===== src/rtl/pulse_framer_pkg.sv =====
// Shared types and constants for the pulse framer.
// Latency: n/a (declarations only).
// Backpressure: n/a.
package pulse_framer_pkg;

    // Framer control states; encoding is visible in debug dumps, keep it fixed.
    typedef enum logic [1:0] {
        IDLE    = 2'd0,
        ARMED   = 2'd1,
        DELAY   = 2'd2,
        CAPTURE = 2'd3
    } state_t;

    localparam int          DEF_CNT_WIDTH = 16;
    localparam logic [15:0] MISSED_MAX    = 16'hFFFF;

endpackage


===== src/rtl/pulse_framer_if.sv =====
// AXI-Stream style sample bus used on both sides of the framer.
// Latency: n/a (wires only).
// Backpressure: tready from the sink; the slave side never uses tlast.
// Ports/signals: tdata (DW), tvalid, tready, tlast.
interface pulse_framer_if #(
    parameter int DW = 32
);
    logic [DW-1:0] tdata;
    logic          tvalid;
    logic          tready;
    logic          tlast;

    // Source side: drives data/valid/last, observes ready.
    modport master (output tdata, output tvalid, output tlast, input tready);
    // Sink side: ADC input has no framing, so tlast is not part of it.
    modport slave  (input tdata, input tvalid, output tready);
endinterface


===== src/rtl/pulse_framer_trig_sync.sv =====
// Brings the asynchronous chirp trigger into aclk and emits a 1-cycle rising-edge pulse.
// Latency: trig_edge is high 3 cycles after trig_in rises.
// Backpressure: none; edges arriving while the framer is busy are handled upstream of here.
// Ports: aclk, aresetn (async active-low), trig_in (async), trig_edge (1-cycle pulse).
module trig_sync (
    input  logic aclk,
    input  logic aresetn,
    input  logic trig_in,
    output logic trig_edge
);
    logic r_sync1;
    logic r_sync2;
    logic r_prev;
    logic r_edge;

    always_ff @(posedge aclk or negedge aresetn) begin
        if (!aresetn) begin
            r_sync1 <= 1'b0;
            r_sync2 <= 1'b0;
            r_prev  <= 1'b0;
            r_edge  <= 1'b0;
        end else begin
            r_sync1 <= trig_in;
            r_sync2 <= r_sync1;
            r_prev  <= r_sync2;
            // Registered so the pulse is glitch-free and aligned to a full cycle.
            r_edge  <= r_sync2 & ~r_prev;
        end
    end

    assign trig_edge = r_edge;
endmodule


===== src/rtl/pulse_framer.sv =====
// Frames the ADC sample stream per chirp: after a trigger, skip `delay` valid samples, forward `n_samples` with tlast.
// Latency: accepted sample appears on m_axis one cycle later (single output register).
// Backpressure: ADC side never stalls; if the output register is full and not drained, the sample is dropped and overflow sets.
// Ports: aclk/aresetn, s_axis (slave), m_axis (master), trig_in, enable, delay, n_samples,
//        clr_status, pulse_count, missed_trig, overflow.
module pulse_framer
    import pulse_framer_pkg::*;
#(
    parameter int AXIS_DATA_WIDTH = 32,
    parameter int CNT_WIDTH       = DEF_CNT_WIDTH
) (
    input  logic                 aclk,
    input  logic                 aresetn,
    pulse_framer_if.slave        s_axis,
    pulse_framer_if.master       m_axis,
    input  logic                 trig_in,
    input  logic                 enable,
    input  logic [CNT_WIDTH-1:0] delay,
    input  logic [CNT_WIDTH-1:0] n_samples,
    input  logic                 clr_status,
    output logic [31:0]          pulse_count,
    output logic [15:0]          missed_trig,
    output logic                 overflow
);
    localparam logic [CNT_WIDTH-1:0] CNT_ONE = 1;

    state_t                     r_state, w_state_nxt;
    logic [CNT_WIDTH-1:0]       r_delay_sh, r_nsamp_sh, r_cnt;
    logic [AXIS_DATA_WIDTH-1:0] r_m_dat;
    logic                       r_m_vld, r_m_last, r_overflow;
    logic [31:0]                r_pulse_cnt;
    logic [15:0]                r_missed;

    logic w_trig_edge;
    logic w_latch, w_cnt_clr, w_cnt_inc, w_accept, w_last, w_pulse_inc, w_missed_inc;
    logic w_can_load;

    trig_sync u_trig_sync (
        .aclk      (aclk),
        .aresetn   (aresetn),
        .trig_in   (trig_in),
        .trig_edge (w_trig_edge)
    );

    // Next-state and per-cycle control. The sample present in the trigger
    // cycle is never counted; counting starts with the next valid sample.
    always_comb begin
        w_state_nxt  = r_state;
        w_latch      = 1'b0;
        w_cnt_clr    = 1'b0;
        w_cnt_inc    = 1'b0;
        w_accept     = 1'b0;
        w_last       = 1'b0;
        w_pulse_inc  = 1'b0;
        w_missed_inc = 1'b0;
        case (r_state)
            IDLE: begin
                if (enable) w_state_nxt = ARMED;
            end
            ARMED: begin
                if (!enable) begin
                    w_state_nxt = IDLE;
                end else if (w_trig_edge) begin
                    w_latch   = 1'b1;
                    w_cnt_clr = 1'b1;
                    if (n_samples == '0)  w_pulse_inc = 1'b1;   // empty pulse: counted, no frame
                    else if (delay == '0) w_state_nxt = CAPTURE;
                    else                  w_state_nxt = DELAY;
                end
            end
            DELAY: begin
                w_missed_inc = w_trig_edge;
                if (s_axis.tvalid) begin
                    if (r_cnt == r_delay_sh - CNT_ONE) begin
                        w_cnt_clr   = 1'b1;
                        w_state_nxt = CAPTURE;
                    end else begin
                        w_cnt_inc = 1'b1;
                    end
                end
            end
            CAPTURE: begin
                w_missed_inc = w_trig_edge;
                if (s_axis.tvalid) begin
                    w_accept = 1'b1;
                    if (r_cnt == r_nsamp_sh - CNT_ONE) begin
                        w_last      = 1'b1;
                        w_pulse_inc = 1'b1;
                        w_cnt_clr   = 1'b1;
                        // enable only takes effect at a frame boundary
                        w_state_nxt = enable ? ARMED : IDLE;
                    end else begin
                        w_cnt_inc = 1'b1;
                    end
                end
            end
            default: w_state_nxt = IDLE;
        endcase
    end

    always_ff @(posedge aclk or negedge aresetn) begin
        if (!aresetn) r_state <= IDLE;
        else          r_state <= w_state_nxt;
    end

    // Shadow config and sample counter. Dropped samples still advance the
    // counter so frame timing stays locked to the chirp.
    always_ff @(posedge aclk or negedge aresetn) begin
        if (!aresetn) begin
            r_delay_sh <= '0;
            r_nsamp_sh <= '0;
            r_cnt      <= '0;
        end else begin
            if (w_latch) begin
                r_delay_sh <= delay;
                r_nsamp_sh <= n_samples;
            end
            if (w_cnt_clr)      r_cnt <= '0;
            else if (w_cnt_inc) r_cnt <= r_cnt + CNT_ONE;
        end
    end

    assign w_can_load = ~r_m_vld | m_axis.tready;

    always_ff @(posedge aclk or negedge aresetn) begin
        if (!aresetn) begin
            r_m_dat  <= '0;
            r_m_vld  <= 1'b0;
            r_m_last <= 1'b0;
        end else if (w_accept && w_can_load) begin
            r_m_dat  <= s_axis.tdata;
            r_m_last <= w_last;
            r_m_vld  <= 1'b1;
        end else if (m_axis.tready) begin
            r_m_vld  <= 1'b0;
            r_m_last <= 1'b0;
        end
    end

    // Status; a clear in the same cycle as an update wins.
    always_ff @(posedge aclk or negedge aresetn) begin
        if (!aresetn) begin
            r_pulse_cnt <= '0;
            r_missed    <= '0;
            r_overflow  <= 1'b0;
        end else if (clr_status) begin
            r_pulse_cnt <= '0;
            r_missed    <= '0;
            r_overflow  <= 1'b0;
        end else begin
            if (w_pulse_inc) r_pulse_cnt <= r_pulse_cnt + 32'd1;
            if (w_missed_inc && (r_missed != MISSED_MAX)) r_missed <= r_missed + 16'd1;
            if (w_accept && !w_can_load) r_overflow <= 1'b1;
        end
    end

    assign s_axis.tready = 1'b1;
    assign m_axis.tdata  = r_m_dat;
    assign m_axis.tvalid = r_m_vld;
    assign m_axis.tlast  = r_m_last;
    assign pulse_count   = r_pulse_cnt;
    assign missed_trig   = r_missed;
    assign overflow      = r_overflow;
endmodule


===== src/flat_wrapper.sv =====
// flat-port wrapper written by rule: the top's interface ports become plain ports
module pulse_framer_flat import pulse_framer_pkg::*;
#(
    parameter int AXIS_DATA_WIDTH = 32,
    parameter int CNT_WIDTH       = DEF_CNT_WIDTH
)
  (aclk, aresetn, trig_in, enable, delay, n_samples, clr_status, pulse_count, missed_trig, overflow, s_axis_tdata, s_axis_tvalid, s_axis_tready, m_axis_tdata, m_axis_tvalid, m_axis_tlast, m_axis_tready);
  pulse_framer_if #(.DW((32))) s_axis_i ();
  pulse_framer_if #(.DW((32))) m_axis_i ();
  input  logic aclk;
  input  logic aresetn;
  input  logic trig_in;
  input  logic enable;
  input  logic [CNT_WIDTH-1:0] delay;
  input  logic [CNT_WIDTH-1:0] n_samples;
  input  logic clr_status;
  output logic [31:0] pulse_count;
  output logic [15:0] missed_trig;
  output logic overflow;
  input wire logic [$bits(s_axis_i.tdata)-1:0] s_axis_tdata;
  input wire logic [$bits(s_axis_i.tvalid)-1:0] s_axis_tvalid;
  output wire logic [$bits(s_axis_i.tready)-1:0] s_axis_tready;
  output wire logic [$bits(m_axis_i.tdata)-1:0] m_axis_tdata;
  output wire logic [$bits(m_axis_i.tvalid)-1:0] m_axis_tvalid;
  output wire logic [$bits(m_axis_i.tlast)-1:0] m_axis_tlast;
  input wire logic [$bits(m_axis_i.tready)-1:0] m_axis_tready;
  assign s_axis_i.tdata = s_axis_tdata;
  assign s_axis_i.tvalid = s_axis_tvalid;
  assign s_axis_tready = s_axis_i.tready;
  assign m_axis_tdata = m_axis_i.tdata;
  assign m_axis_tvalid = m_axis_i.tvalid;
  assign m_axis_tlast = m_axis_i.tlast;
  assign m_axis_i.tready = m_axis_tready;
  pulse_framer #(.AXIS_DATA_WIDTH(AXIS_DATA_WIDTH), .CNT_WIDTH(CNT_WIDTH)) u_core (.aclk(aclk), .aresetn(aresetn), .s_axis(s_axis_i), .m_axis(m_axis_i), .trig_in(trig_in), .enable(enable), .delay(delay), .n_samples(n_samples), .clr_status(clr_status), .pulse_count(pulse_count), .missed_trig(missed_trig), .overflow(overflow));
endmodule

===== config.mk =====
export PLATFORM = ihp-sg13g2
export DESIGN_NAME = pulse_framer_flat
export DESIGN_NICKNAME = d
export VERILOG_FILES = /design/src/rtl/pulse_framer_pkg.sv /design/src/rtl/pulse_framer_if.sv /design/src/rtl/pulse_framer_trig_sync.sv /design/src/rtl/pulse_framer.sv /design/src/flat_wrapper.sv
export SDC_FILE = /design/constraint.sdc
export NUM_CORES = 1
export LEC_CHECK = 0
export BUFFER_PORTS_ARGS = -buffer_cell sg13g2_buf_1
export CAP_MARGIN = 40
export CORE_MARGIN = 25
export CORE_UTILIZATION = 56
export CTS_CLUSTER_DIAMETER = 30
export DETAILED_ROUTE_END_ITERATION = 10
export HOLD_SLACK_MARGIN = 0.05
export PLACE_DENSITY = 0.85
export REMOVE_ABC_BUFFERS = 1
export SYNTH_ARGS = -nofsm -noshare
export SYNTH_HDL_FRONTEND = slang
export SYNTH_SLANG_ARGS = --single-unit

===== constraint.sdc =====
create_clock -name aclk -period 2.85 [get_ports aclk]
set_clock_uncertainty 0.15 [all_clocks]
set_input_delay 0.285 -clock aclk [delete_from_list [all_inputs] [get_ports aclk]]
set_output_delay 0.285 -clock aclk [all_outputs]
set_load 0.01 [all_outputs]

==> results.rst, run 1 <==
.. list-table::
   :header-rows: 1

   * - Metric
     - Value
   * - Status
     - finished, violations left
   * - Failing checks
     - fanout limit
   * - Fraction of synthesized area in multiplexers
     - 12.1%
   * - Gate Count Post-Synth
     - 732
   * - GP Congestion
     - 0.590
   * - Sequential area share after synthesis
     - 50.2%
   * - Total iterations of the first detailed-routing run
     - 5
   * - Later-pin clock latency in the skew report
     - 370 ps
   * - Distinct cell type count after synthesis
     - 36
   * - GRT Util Overall
     - 9.74%
   * - Wire length per cell after detailed routing
     - 30.1 um
   * - Largest area contributor in the netlist
     - sg13g2_dfrbpq_1
   * - Largest cells by area after synthesis
     - sg13g2_dfrbpq_1 50%, sg13g2_mux2_1 12%, sg13g2_nor2_1 3.4%
   * - Layout cell share with drive strength beyond 1
     - 6.82%
   * - Power Density
     - 414 nW/um^2
   * - Site row count
     - 40
   * - Number of buffers added by the clock tree synthesis step
     - 49
   * - Syn-to-layout area delta
     - 28.3%
   * - Switching share of power
     - 22.6%
   * - Num Clock Sinks
     - 137
   * - Worst slew margin
     - 85.1%
   * - Width of the die
     - 205 um
   * - Number of nets at the end of the flow
     - 1090
   * - Highest-count cells in the layout ignoring fill and taps
     - 212 x sg13g2_buf_1, 137 x sg13g2_dfrbpq_1, 89 x sg13g2_mux2_1, 70 x sg13g2_dlygate4sd3_1, 62 x sg13g2_nor2_1
   * - Placeable Area
     - 23300 um^2
   * - Overall via count from detail_route
     - 6504
   * - Hold wc startpoint
     - u_core.u_trig_sync.r_sync1
   * - Count of pins on the block boundary
     - 155
   * - XOR/XNOR Fraction of Synth Area
     - 5.10%
   * - Maximum resistive drop on vdd
     - 3.98 mV
   * - Largest net degree at the start of global routing
     - 17
   * - Worst R2R Start
     - u_core.r_nsamp_sh[6]
   * - Max-fanout violation count
     - 1
   * - Combinational cell fraction of total power
     - 18.1%
   * - Synthesis warning total
     - 1
   * - Setup crit end kind
     - flip-flop
   * - Antenna diodes
     - 0
   * - Fin. max-slew vios
     - 0
   * - Top-area cell type share of the netlist area
     - 50.2%
   * - Clock power share
     - 33.5%
   * - Post-route fraction of the period consumed by the critical path
     - 83.4%
   * - Primary FF master, synth
     - sg13g2_dfrbpq_1
   * - Startpoint types
     - flip-flop
   * - Total net switching power
     - 1.61 mW
   * - Sum of negative setup slack
     - 0 ps
   * - Leakage component of the power
     - 528 nW
   * - Antenna violations before repair
     - 0
   * - Die footprint
     - 41800 um^2
   * - Part of the total power dissipated in sequential elements
     - 48.4%
   * - Critical path class
     - reg2reg
   * - Synth Register Bits
     - 137
   * - Final HPWL from detailed placement
     - 21100 um
   * - First-pass GRT wire length
     - 46500 um
   * - Dominant combinational cell family by area after synthesis
     - simple AND/OR/NAND/NOR gates
   * - Clock-pin transition on the worst setup and hold timing paths
     - 30 ps
   * - Clock period minus final worst setup slack
     - 2380 ps
   * - Grt total ovfl
     - 0
   * - Required time at the worst-slack endpoint
     - 2950 ps
   * - Fillers
     - 924
   * - Number of H-tree levels
     - 5
   * - CTS tree
     - built
   * - Maximum clock frequency
     - 421 MHz
   * - Worst Max-Slew Pin Slew
     - 373 ps
   * - Fin util
     - 73.7%
   * - DRC violations left
     - 0
   * - Number of endpoints with negative hold slack in the final report
     - 0
   * - Effective utilization at floorplan
     - 57.4%
   * - Setup repair after global routing missed its margin
     - false
   * - Deepest clock path buffer count
     - 3
   * - Count of antenna-violating nets left after detailed routing
     - 0
   * - Launch point of the worst path
     - u_core.r_nsamp_sh[6]
   * - Tapcell count
     - 0
   * - Critical path fanouts, max
     - 8
   * - Setup-failing EPs final
     - 0
   * - Compound-cell area share of the yosys netlist
     - 4.80%
   * - DRT iter0 DRCs
     - 415
   * - Max cap viols
     - 0
   * - Via/cell ratio
     - 6.34
   * - Mean area per synthesized cell
     - 18.3 um^2
   * - Simple-Gate Fraction of Synth Area
     - 23.1%
   * - Cell area after synthesis
     - 13400 um^2
   * - Cell at the root of the clock tree
     - sg13g2_buf_8
   * - Total internal power
     - 5.51 mW
   * - Commonest non-fill, non-tap cell in the layout
     - sg13g2_buf_1
   * - Vias in the first global route
     - 6563
   * - Hold crit path type
     - reg2reg
   * - Data arrival time of the critical path
     - 2480 ps
   * - Wire length after detailed routing
     - 30900 um
   * - Overall die height
     - 205 um
   * - Port Buf Inserts
     - 153
-- worst max-delay path: stages, from the launching register on --
cell,delay [ps]
sg13g2_dfrbpq_1,220
sg13g2_nor4_1,270
sg13g2_and4_1,300
sg13g2_mux2_1,190
sg13g2_a221oi_1,160
sg13g2_nor4_2,110
sg13g2_a22oi_1,310
sg13g2_buf_1,250
sg13g2_nand3b_1,120
sg13g2_mux2_1,160
-- routing by layer --
| layer | global-route usage (%) | share of wire, % | vias to the layer above | routed length (um) |
|---|---|---|---|---|
| Metal5 | 0 | 0.023 | - | 7 |
| Metal4 | 0.621 | 5.1 | 2 | 1570 |
| Metal3 | 14.4 | 42 | 217 | 13100 |
| Metal2 | 25.2 | 52 | 3029 | 16200 |
| Metal1 | - | - | 3256 | - |
-- registers in the layout, summed over array words and instances, names as in the netlist --
| name | flops |
|---|---|
| u_core.pulse_count | 32 |
| u_core.r_delay_sh | 16 |
| u_core.u_trig_sync.r_sync1 | 1 |
| u_core.r_state | 2 |
| u_core.m_axis.tvalid | 1 |
| u_core.u_trig_sync.trig_edge | 1 |
| u_core.u_trig_sync.r_sync2 | 1 |
| u_core.r_cnt | 16 |
| u_core.m_axis.tdata | 32 |
| u_core.overflow | 1 |
| u_core.r_nsamp_sh | 16 |
| u_core.missed_trig | 16 |
| u_core.m_axis.tlast | 1 |
| u_core.u_trig_sync.r_prev | 1 |
-- power groups by stage --
stage               Combinational (mW)  Clock, mW  Sequential, mW
finish                            1.28       2.38            3.44
detailed placement                1.19          0            3.45
global route                      1.40       2.49            3.48
CTS                               1.26       2.39            3.43
global placement                  1.15          0            3.42
floorplan                        0.772          0            3.44
-- metrics by stage --
stage / setup WS, ps / hold WS (ps) / std cells / instance area (um^2) / total power [mW]
after detailed placement: 539 / 48.0 / 898 / 14500 / 4.63
after global placement: 549 / 47.2 / 898 / 14500 / 4.58
after global routing: 269 / 54.9 / 1026 / 17200 / 7.37
after CTS: 504 / 54.0 / 1026 / 17200 / 7.08
after floorplan: 465 / 33.6 / 684 / 12900 / 4.21
final: 472 / 48.3 / 1026 / 17200 / 7.11
-- layout make-up --
| class | count | area [um^2] | share of cell area, % |
|---|---|---|---|
| sequential | 137 | 6710 | 39.1 |
| multi-input combinational | 519 | 6030 | 35.2 |
| timing repair buffer | 284 | 2710 | 15.8 |
| clock buffer | 49 | 1500 | 8.77 |
| inverter | 27 | 147 | 0.857 |
| clock inverter | 9 | 49.0 | 0.286 |
| tie | 1 | 7.26 | 0.0423 |
-- kinds of logic (layout without fill, tap and decap cells) --
kind of cell	count (synthesis)	count (layout)
buffers and inverters	75	369
and+or+nand+nor	319	319
other	1	1
xor gates and xnor gates	47	47
AOI/OAI and AO/OA	64	64
muxes	89	89
DFF	137	137
-- synth_stat cells (5+ instances only) --
cell type and instances:
sg13g2_nor3_1 28, sg13g2_buf_2 5, sg13g2_or3_1 11, sg13g2_nor4_2 5, sg13g2_nor2_1 62, sg13g2_nor2b_1 32, sg13g2_or4_1 6, sg13g2_a21oi_1 19
sg13g2_nor3_2 9, sg13g2_nand3b_1 13, sg13g2_o21ai_1 30, sg13g2_dfrbpq_1 137, sg13g2_inv_1 27, sg13g2_nand4_1 16, sg13g2_a221oi_1 5, sg13g2_nand3_1 32
sg13g2_a21o_1 5, sg13g2_and2_1 10, sg13g2_buf_4 6, sg13g2_xor2_1 20, sg13g2_nand2b_1 13, sg13g2_and4_1 7, sg13g2_mux2_1 89, sg13g2_nor4_1 28
sg13g2_xnor2_1 27, sg13g2_buf_1 34, sg13g2_nand2_1 38
-- final timing paths --
check,to,slack [ps],cells past startpoint
worst min-delay path,u_core.u_trig_sync.r_sync2,50,0
max in group asynchronous,u_core.u_trig_sync.r_sync1,1680,4
worst min register to register,u_core.u_trig_sync.r_sync2,50,0
worst max register to register,u_core.pulse_count[28],470,9
min in group asynchronous,u_core.m_axis.tdata[4],250,2
worst max-delay path,u_core.pulse_count[28],470,9
-- what timing repair did --
action / in CTS / in global routing
hold endpoints to repair: 71 / 0
setup buffers: 0 / 0
resized for setup: 0 / 0
hold buffers: 70 / 0
Power figures use the tool's default switching activity.
==> inputs of run 2 (changes only) <==
==> constraint.sdc (replaced) <==
create_clock -name aclk -period 2.2 [get_ports aclk]
set_clock_uncertainty 0.15 [all_clocks]
set_input_delay 0.22 -clock aclk [delete_from_list [all_inputs] [get_ports aclk]]
set_output_delay 0.22 -clock aclk [all_outputs]
set_load 0.01 [all_outputs]
==> results.rst, run 2 (same netlist as run 1, synthesis figures left out) <==
.. list-table::
   :header-rows: 1

   * - Metric
     - Value
   * - Post-Layout Inst Area
     - 17300 um^2 (was 17200 um^2)
   * - Total internal power
     - 7.18 mW (was 5.51 mW)
   * - Num Clock Sinks
     - 137 (unchanged)
   * - Max cap viols
     - 0 (unchanged)
   * - Maximum clock frequency
     - 465 MHz (was 421 MHz)
   * - Cell at the root of the clock tree
     - sg13g2_buf_8 (unchanged)
   * - Number of endpoints with negative hold slack in the final report
     - 0 (unchanged)
   * - Number of gates on the worst path with buffers counted
     - 10 (was 9)
   * - Maximum resistive drop on vdd
     - 6.32 mV (was 3.98 mV)
   * - Switching share of power
     - 23.1% (was 22.6%)
   * - Number of nets at the end of the flow
     - 1109 (was 1090)
   * - Sum of routed wire segments on Metal2
     - 16100 um (was 16200 um)
   * - Post-route fraction of the period consumed by the critical path
     - 97.7% (was 83.4%)
   * - Length in cells of the worst reg-to-reg path
     - 10 (was 9)
   * - Worst path top cell family by delay
     - simple AND/OR/NAND/NOR gates (unchanged)
   * - DRT iter0 DRCs
     - 423 (was 415)
   * - Die footprint
     - 41800 um^2 (unchanged)
   * - Top sig layer
     - Metal5 (unchanged)
   * - Hold crit path type
     - reg2reg (unchanged)
   * - Via/cell ratio
     - 6.34 (about the same)
   * - Critical path destination
     - u_core.pulse_count[28] (unchanged)
   * - Effective utilization at floorplan
     - 57.4% (unchanged)
   * - Internal reg-to-reg setup slack
     - 50 ps (was 470 ps)
   * - Overall die height
     - 205 um (unchanged)
   * - Startpoint types
     - flip-flop (unchanged)
   * - Clock-pin transition on the worst setup and hold timing paths
     - 30 ps (about the same)
   * - Wire length after detailed routing
     - 30900 um (about the same)
   * - Number of buffers added by the clock tree synthesis step
     - 49 (unchanged)
   * - Cell at the slowest stage of the critical path
     - sg13g2_a221oi_1 (was sg13g2_a22oi_1)
   * - Commonest non-fill, non-tap cell in the layout
     - sg13g2_buf_1 (unchanged)
   * - Metal3 Wirelength
     - 13300 um (was 13100 um)
   * - Part of the total power dissipated in sequential elements
     - 47.7% (was 48.4%)
   * - Placeable Area
     - 23300 um^2 (unchanged)
   * - Number of H-tree levels
     - 5 (unchanged)
   * - First-pass GRT wire length
     - 46900 um (was 46500 um)
   * - Worst Max-Slew Pin Slew
     - 360 ps (was 373 ps)
   * - Layout cell share with drive strength beyond 1
     - 7.75% (was 6.82%)
   * - Port Buf Inserts
     - 153 (unchanged)
   * - GRT Util Overall
     - 9.75% (was 9.74%)
   * - Max-fanout violation count
     - 1 (unchanged)
   * - Total power of the final layout
     - 9.35 mW (was 7.11 mW)
   * - Setup crit end kind
     - flip-flop (unchanged)
   * - Tapcell count
     - 0 (unchanged)
   * - Area post-placement
     - 14600 um^2 (was 14500 um^2)
   * - CTS tree
     - built (unchanged)
   * - Vias in the first global route
     - 6668 (was 6563)
   * - Grt total ovfl
     - 0 (unchanged)
   * - Launch point of the worst path
     - u_core.r_nsamp_sh[5] (was u_core.r_nsamp_sh[6])
   * - GP Congestion
     - 0.592 (was 0.590)
   * - Worst slew margin
     - 85.6% (was 85.1%)
   * - Site row count
     - 40 (unchanged)
   * - Clock period minus final worst setup slack
     - 2150 ps (was 2380 ps)
   * - Count of antenna-violating nets left after detailed routing
     - 0 (unchanged)
   * - Later-pin clock latency in the skew report
     - 370 ps (about the same)
   * - Leakage component of the power
     - 525 nW (was 528 nW)
   * - Data arrival time of the critical path
     - 2250 ps (was 2480 ps)
   * - Antenna violations before repair
     - 0 (unchanged)
   * - Largest net degree at the start of global routing
     - 17 (unchanged)
   * - Critical path class
     - reg2reg (unchanged)
   * - Ordered list of cells on the worst path
     - nor3_2 > and4_2 > a21oi_1 > a221oi_1 > nor4_1 > a22oi_1 > buf_8 > buf_2 > nand3b_1 > mux2_1 (was nor4_1 > and4_1 > mux2_1 > a221oi_1 > nor4_2 > a22oi_1 > buf_1 > nand3b_1 > mux2_1)
   * - Highest-count cells in the layout ignoring fill and taps
     - 225 x sg13g2_buf_1, 135 x sg13g2_dfrbpq_1, 89 x sg13g2_mux2_1, 69 x sg13g2_dlygate4sd3_1, 62 x sg13g2_nor2_1 (was 212 x sg13g2_buf_1, 137 x sg13g2_dfrbpq_1, 89 x sg13g2_mux2_1, 70 x sg13g2_dlygate4sd3_1, 62 x sg13g2_nor2_1)
   * - Power Density
     - 539 nW/um^2 (was 414 nW/um^2)
   * - Overall via count from detail_route
     - 6629 (was 6504)
   * - Critical path fanouts, max
     - 7 (was 8)
   * - Antenna diodes
     - 0 (unchanged)
   * - Final HPWL from detailed placement
     - 20600 um (was 21100 um)
   * - Failing checks
     - fanout limit (unchanged)
   * - DRC violations left
     - 0 (unchanged)
   * - Metal4 Routed Length
     - 1480 um (was 1570 um)
   * - Syn-to-layout area delta
     - 29.7% (was 28.3%)
   * - Setup-failing EPs final
     - 0 (unchanged)
   * - Required time at the worst-slack endpoint
     - 2300 ps (was 2950 ps)
   * - Status
     - finished, violations left (unchanged)
   * - Clock power share
     - 33.4% (was 33.5%)
   * - Count of pins on the block boundary
     - 155 (unchanged)
   * - Deepest clock path buffer count
     - 3 (unchanged)
   * - Worst R2R Start
     - u_core.r_nsamp_sh[5] (was u_core.r_nsamp_sh[6])
   * - Total iterations of the first detailed-routing run
     - 4 (was 5)
   * - Width of the die
     - 205 um (unchanged)
   * - Wire length per cell after detailed routing
     - 29.6 um (was 30.1 um)
   * - Fin. max-slew vios
     - 0 (unchanged)
   * - Combinational cell fraction of total power
     - 18.9% (was 18.1%)
   * - Worst reg2reg path endpoint
     - u_core.pulse_count[28] (unchanged)
   * - Total net switching power
     - 2.16 mW (was 1.61 mW)
   * - Largest incremental delay on the critical path
     - 300 ps (was 310 ps)
   * - Count of buffer and inverter cells on the critical path
     - 2 (was 1)
==> run 2: cell count changes in the layout (fill, tap and decap cells not counted), sizes merged <==
cell         previous run  this run
buf                   263       283
dlygate4sd3            70        69
==> run 2: worst min-delay path by stage <==
stage,start,to,slack [ps],cells past startpoint
after floorplan,u_core.u_trig_sync.r_sync1,u_core.u_trig_sync.r_sync2,30,0
after global placement,u_core.u_trig_sync.r_sync1,u_core.u_trig_sync.r_sync2,40,0
after detailed placement,u_core.u_trig_sync.r_sync1,u_core.u_trig_sync.r_sync2,40,0
after CTS,u_core.u_trig_sync.r_sync2,u_core.u_trig_sync.r_prev,60,0
after global routing,u_core.u_trig_sync.r_sync2,u_core.u_trig_sync.r_prev,60,0
final,u_core.u_trig_sync.r_sync2,u_core.u_trig_sync.r_prev,50,0
==> run 2: layout make-up <==
cell class | instances | area (um^2)
Inverter | 27 | 147
Clock buffer | 49 | 1500
Clock inverter | 9 | 49.0
Fill cell | 909 | 5950
Tie cell | 1 | 7.26
Timing Repair Buffer | 303 | 2880
Multi-Input combinational cell | 519 | 6050
Sequential cell | 137 | 6720
==> run 2: stage by stage <==
stage	worst slack, ps	hold WS (ps)	util (%)	setup TNS [ps]	cells
floorplan	-185	33.6	-	-2700	684
global placement	95.9	35.4	62.6	0	909
detailed placement	39.0	38.0	62.6	0	909
CTS	29.7	57.3	74.1	0	1036
global route	-28.5	64.8	74.5	-45.2	1045
finish	49.7	54.6	74.5	0	1045
==> run 2: what timing repair did <==
| item | 4_1_cts | 5_1_grt |
|---|---|---|
| hold endpoints to repair | 72 | 0 |
| hold buffers | 69 | 0 |
| setup buffers | 0 | 9 |
| endpoints found under the setup margin | 0 | 24 |
| gates resized for setup | 0 | 5 |
==> run 2: power by group through the flow <==
stage	Combinational [mW]	Clock [mW]	Sequential, mW
3_5_place_dp	1.56	0	4.45
6_report	1.77	3.12	4.46
5_1_grt	1.92	3.28	4.50
3_3_place_gp	1.54	0	4.43
4_1_cts	1.66	3.12	4.43
2_1_floorplan	1.00	0	4.45
==> run 2: layer usage <==
metal / vias up / global-route usage [%]
Metal1: 3301 / -
Metal2: 3105 / 24.7
Metal3: 219 / 15.1
Metal4: 4 / 0.316
Metal5: - / 0
==> inputs of run 3 (changes only) <==
--- a/config.mk
+++ b/config.mk
@@ -5,6 +5,7 @@
 export SDC_FILE = /design/constraint.sdc
 export NUM_CORES = 1
 export LEC_CHECK = 0
+export ABC_AREA = 1
 export BUFFER_PORTS_ARGS = -buffer_cell sg13g2_buf_1
 export CAP_MARGIN = 40
 export CORE_MARGIN = 25
==> results.rst, run 3 <==
.. list-table::
   :header-rows: 1

   * - Metric
     - Value
   * - Compound-cell area share of the yosys netlist
     - 5.75% (was 4.80%)
   * - Count of pins on the block boundary
     - 155 (unchanged)
   * - Placed Cells
     - 1042 (was 909)
   * - DRC violations left
     - 0 (unchanged)
   * - Setup crit end kind
     - flip-flop (unchanged)
   * - Antenna violations before repair
     - 0 (unchanged)
   * - Largest cells by area after synthesis
     - sg13g2_dfrbpq_1 50%, sg13g2_nand2_1 6.9%, sg13g2_mux2_1 5.6% (was sg13g2_dfrbpq_1 50%, sg13g2_mux2_1 12%, sg13g2_nor2_1 3.4%)
   * - Count of antenna-violating nets left after detailed routing
     - 0 (unchanged)
   * - Vias in the first global route
     - 6980 (was 6668)
   * - Fin. max-slew vios
     - 0 (unchanged)
   * - Critical path class
     - reg2reg (unchanged)
   * - Primary FF master, synth
     - sg13g2_dfrbpq_1 (unchanged)
   * - Max cap viols
     - 0 (unchanged)
   * - Sum of negative setup slack
     - -2420 ps (was 0 ps)
   * - Wire length after detailed routing
     - 33200 um (was 30900 um)
   * - Startpoint types
     - flip-flop (unchanged)
   * - Maximum resistive drop on vdd
     - 6.88 mV (was 6.32 mV)
   * - Synth Register Bits
     - 137 (unchanged)
   * - Total power of the final layout
     - 9.51 mW (was 9.35 mW)
   * - Critical path fanouts, max
     - 4 (was 7)
   * - Worst slack at placement
     - -88.1 ps (was 39.0 ps)
   * - Tapcell count
     - 0 (unchanged)
   * - Die footprint
     - 41700 um^2 (was 41800 um^2)
   * - Maximum clock frequency
     - 434 MHz (was 465 MHz)
   * - Required time at the worst-slack endpoint
     - 2300 ps (about the same)
   * - Data arrival time of the critical path
     - 2400 ps (was 2250 ps)
   * - Via/cell ratio
     - 6.07 (was 6.34)
   * - Number of buffers added by the clock tree synthesis step
     - 49 (unchanged)
   * - Setup-failing EPs final
     - 48 (was 0)
   * - Layout cell share with drive strength beyond 1
     - 13.9% (was 7.75%)
   * - First-pass GRT wire length
     - 48900 um (was 46900 um)
   * - Metal3 Wirelength
     - 12900 um (was 13300 um)
   * - Failing checks
     - fanout limit, setup timing (was fanout limit)
   * - Worst path setup slack after routing
     - -107 ps (was 49.7 ps)
   * - Placeable Area
     - 23200 um^2 (was 23300 um^2)
   * - Power Density
     - 523 nW/um^2 (was 539 nW/um^2)
   * - GRT Util Overall
     - 10.2% (was 9.75%)
   * - Total iterations of the first detailed-routing run
     - 4 (unchanged)
   * - Overall via count from detail_route
     - 7317 (was 6629)
   * - Syn-to-layout area delta
     - 36.6% (was 29.7%)
   * - Number of nets at the end of the flow
     - 1269 (was 1109)
   * - Antenna diodes
     - 0 (unchanged)
   * - Cell area after synthesis
     - 13300 um^2 (was 13400 um^2)
   * - Most frequent cell after synthesis
     - sg13g2_dfrbpq_1 (unchanged)
   * - Critical path's most frequent cell
     - sg13g2_nand4_1
   * - Distinct cell type count after synthesis
     - 33 (was 36)
   * - Dominant combinational cell family by area after synthesis
     - simple AND/OR/NAND/NOR gates (unchanged)
   * - Wire length per cell after detailed routing
     - 27.6 um (was 29.6 um)
   * - Max-fanout violation count
     - 1 (unchanged)
   * - Site row count
     - 40 (unchanged)
   * - Gate Count Post-Synth
     - 821 (was 732)
   * - Worst slew margin
     - 82.2% (was 85.6%)
   * - Final HPWL from detailed placement
     - 21300 um (was 20600 um)
   * - Setup repair after global routing missed its margin
     - true
   * - Port Buf Inserts
     - 153 (unchanged)
   * - Top-area cell type share of the netlist area
     - 50.4% (was 50.2%)
   * - Grt total ovfl
     - 0 (unchanged)
   * - Number of endpoints with negative hold slack in the final report
     - 0 (unchanged)
   * - Simple-Gate Fraction of Synth Area
     - 25.2% (was 23.1%)
   * - Largest area contributor in the netlist
     - sg13g2_dfrbpq_1 (unchanged)
   * - Number of H-tree levels
     - 5 (unchanged)
   * - Fraction of synthesized area in multiplexers
     - 5.59% (was 12.1%)
   * - XOR/XNOR Fraction of Synth Area
     - 5.89% (was 5.10%)
   * - Width of the die
     - 204 um (was 205 um)
   * - Clock period minus final worst setup slack
     - 2310 ps (was 2150 ps)
   * - Deepest clock path buffer count
     - 3 (unchanged)
   * - Effective utilization at floorplan
     - 57.3% (was 57.4%)
   * - DRT iter0 DRCs
     - 569 (was 423)
   * - Num Clock Sinks
     - 137 (unchanged)
   * - Cell at the root of the clock tree
     - sg13g2_buf_8 (unchanged)
   * - GP Congestion
     - 0.582 (was 0.592)
   * - Sequential area share after synthesis
     - 50.4% (was 50.2%)
   * - Status
     - finished, violations left (unchanged)
   * - Ordered list of cells on the worst path
     - nand2_1 > nor2_2 > nand4_1 > buf_2 > nor3_2 > nand4_1 > nor3_2 > nand4_1 > nor3_2 > nand4_1 > buf_4 > buf_2 > o21ai_1 > nand3_1 > nand2_1 (was nor3_2 > and4_2 > a21oi_1 > a221oi_1 > nor4_1 > a22oi_1 > buf_8 > buf_2 > nand3b_1 > mux2_1)
   * - CTS tree
     - built (unchanged)
   * - Hold crit path type
     - reg2reg (unchanged)
   * - Worst Max-Slew Pin Slew
     - 447 ps (was 360 ps)
   * - Ranking of synthesized cells by instance count
     - 137 x sg13g2_dfrbpq_1, 127 x sg13g2_nand2_1, 81 x sg13g2_inv_1 (was 137 x sg13g2_dfrbpq_1, 89 x sg13g2_mux2_1, 62 x sg13g2_nor2_1)
   * - Overall die height
     - 204 um (was 205 um)
   * - Cell at the slowest stage of the critical path
     - sg13g2_dfrbpq_1 (was sg13g2_a221oi_1)
   * - Highest-count cells in the layout ignoring fill and taps
     - 259 x sg13g2_buf_1, 133 x sg13g2_dfrbpq_1, 118 x sg13g2_nand2_1, 90 x sg13g2_inv_1 (was 225 x sg13g2_buf_1, 135 x sg13g2_dfrbpq_1, 89 x sg13g2_mux2_1, 69 x sg13g2_dlygate4sd3_1, 62 x sg13g2_nor2_1)
   * - Metal4 Routed Length
     - 2040 um (was 1480 um)
   * - Commonest non-fill, non-tap cell in the layout
     - sg13g2_buf_1 (unchanged)
   * - Largest net degree at the start of global routing
     - 17 (unchanged)
   * - Later-pin clock latency in the skew report
     - 370 ps (about the same)
   * - Post-route fraction of the period consumed by the critical path
     - 105% (was 97.7%)
   * - Leakage component of the power
     - 485 nW (was 525 nW)
   * - Sum of routed wire segments on Metal2
     - 18300 um (was 16100 um)
   * - Mean area per synthesized cell
     - 16.2 um^2 (was 18.3 um^2)
   * - Largest incremental delay on the critical path
     - 220 ps (was 300 ps)
   * - Synthesis warning total
     - 1 (unchanged)
   * - Number of non-filler instances in the completed layout
     - 1205 (was 1045)
   * - Clock-pin transition on the worst setup and hold timing paths
     - 30 ps (about the same)
-- run 3: cell types whose count changed after synthesis, moves of 11 or more --
cell	change
sg13g2_nor2_1	+16
sg13g2_xnor2_1	+22
sg13g2_nor4_1	-20
sg13g2_nand2_1	+89
sg13g2_nand3_1	+37
sg13g2_mux2_1	-48
sg13g2_inv_1	+54
sg13g2_xor2_1	-15
sg13g2_a21oi_1	+27
sg13g2_or3_1	-11
sg13g2_nor2b_1	-14
-- run 3: metrics by stage --
stage | utilization [%] | instance area (um^2) | hold slack [ps]
after floorplan | - | 12800 | 33.6
after global placement | 63.7 | 14800 | 42.3
after detailed placement | 63.7 | 14800 | 45.0
after CTS | 76.6 | 17800 | 52.4
after global routing | 78.3 | 18200 | 57.2
final | 78.3 | 18200 | 49.4
-- run 3: logic make-up after synthesis --
group,count (synthesis)
AND/OR/NAND/NOR,386
flip-flops,137
buffers and inverters,120
multiplexers,41
other,1
AO/OA/AOI/OAI,82
XOR/XNOR,54
-- run 3: final timing paths --
path / from / end / slack (ps) / cells past startpoint
min in group asynchronous: aresetn / u_core.pulse_count[17] / 90 / 2
worst min register to register: u_core.u_trig_sync.r_sync1 / u_core.u_trig_sync.r_sync2 / 50 / 0
worst max register to register: u_core.pulse_count[2] / u_core.pulse_count[25] / -110 / 15
worst max-delay path: u_core.pulse_count[2] / u_core.pulse_count[25] / -110 / 15
worst min-delay path: u_core.u_trig_sync.r_sync1 / u_core.u_trig_sync.r_sync2 / 50 / 0
max in group asynchronous: aresetn / u_core.m_axis.tdata[14] / 1250 / 4
-- run 3: report_power, final --
part / internal [mW] / total (mW) / switching [mW]
clock network: 2.16 / 3.10 / 0.931
registers: 4.25 / 4.56 / 0.313
logic: 0.876 / 1.85 / 0.970
-- run 3: per-layer routing --
layer   up-vias  part of all wire, %  track usage, %
Metal1     3576                    -               -
Metal2     3405                   55            27.7
Metal3      336                   39            14.2
Metal4        0                  6.1           0.389
Metal5        -                    0               0
-- run 3: repair_timing --
action | 4_1_cts | 5_1_grt
pin swaps | 15 | 46
hold buffers | 69 | 0
endpoints found under the setup margin | 43 | 64
gates resized for setup | 25 | 54
hold endpoints to repair | 73 | 0
setup buffers | 23 | 15
-- run 3: worst max-delay path, delay by kind of cell (launching register included) --
kind	cells	cell delay, ps
DFF	1	220
AOI/OAI and AO/OA	1	140
buffers and inverters	3	330
and+or+nand+nor	11	1350
-- run 3: layout make-up --
cell class                 instances  area [um^2]
sequential                       137         6720
multi-input combinational        563         5840
fill                             846         5030
timing repair buffer             364         3620
clock buffer                      49         1500
inverter                          82          459
clock inverter                     9         49.0
tie                                1         7.26
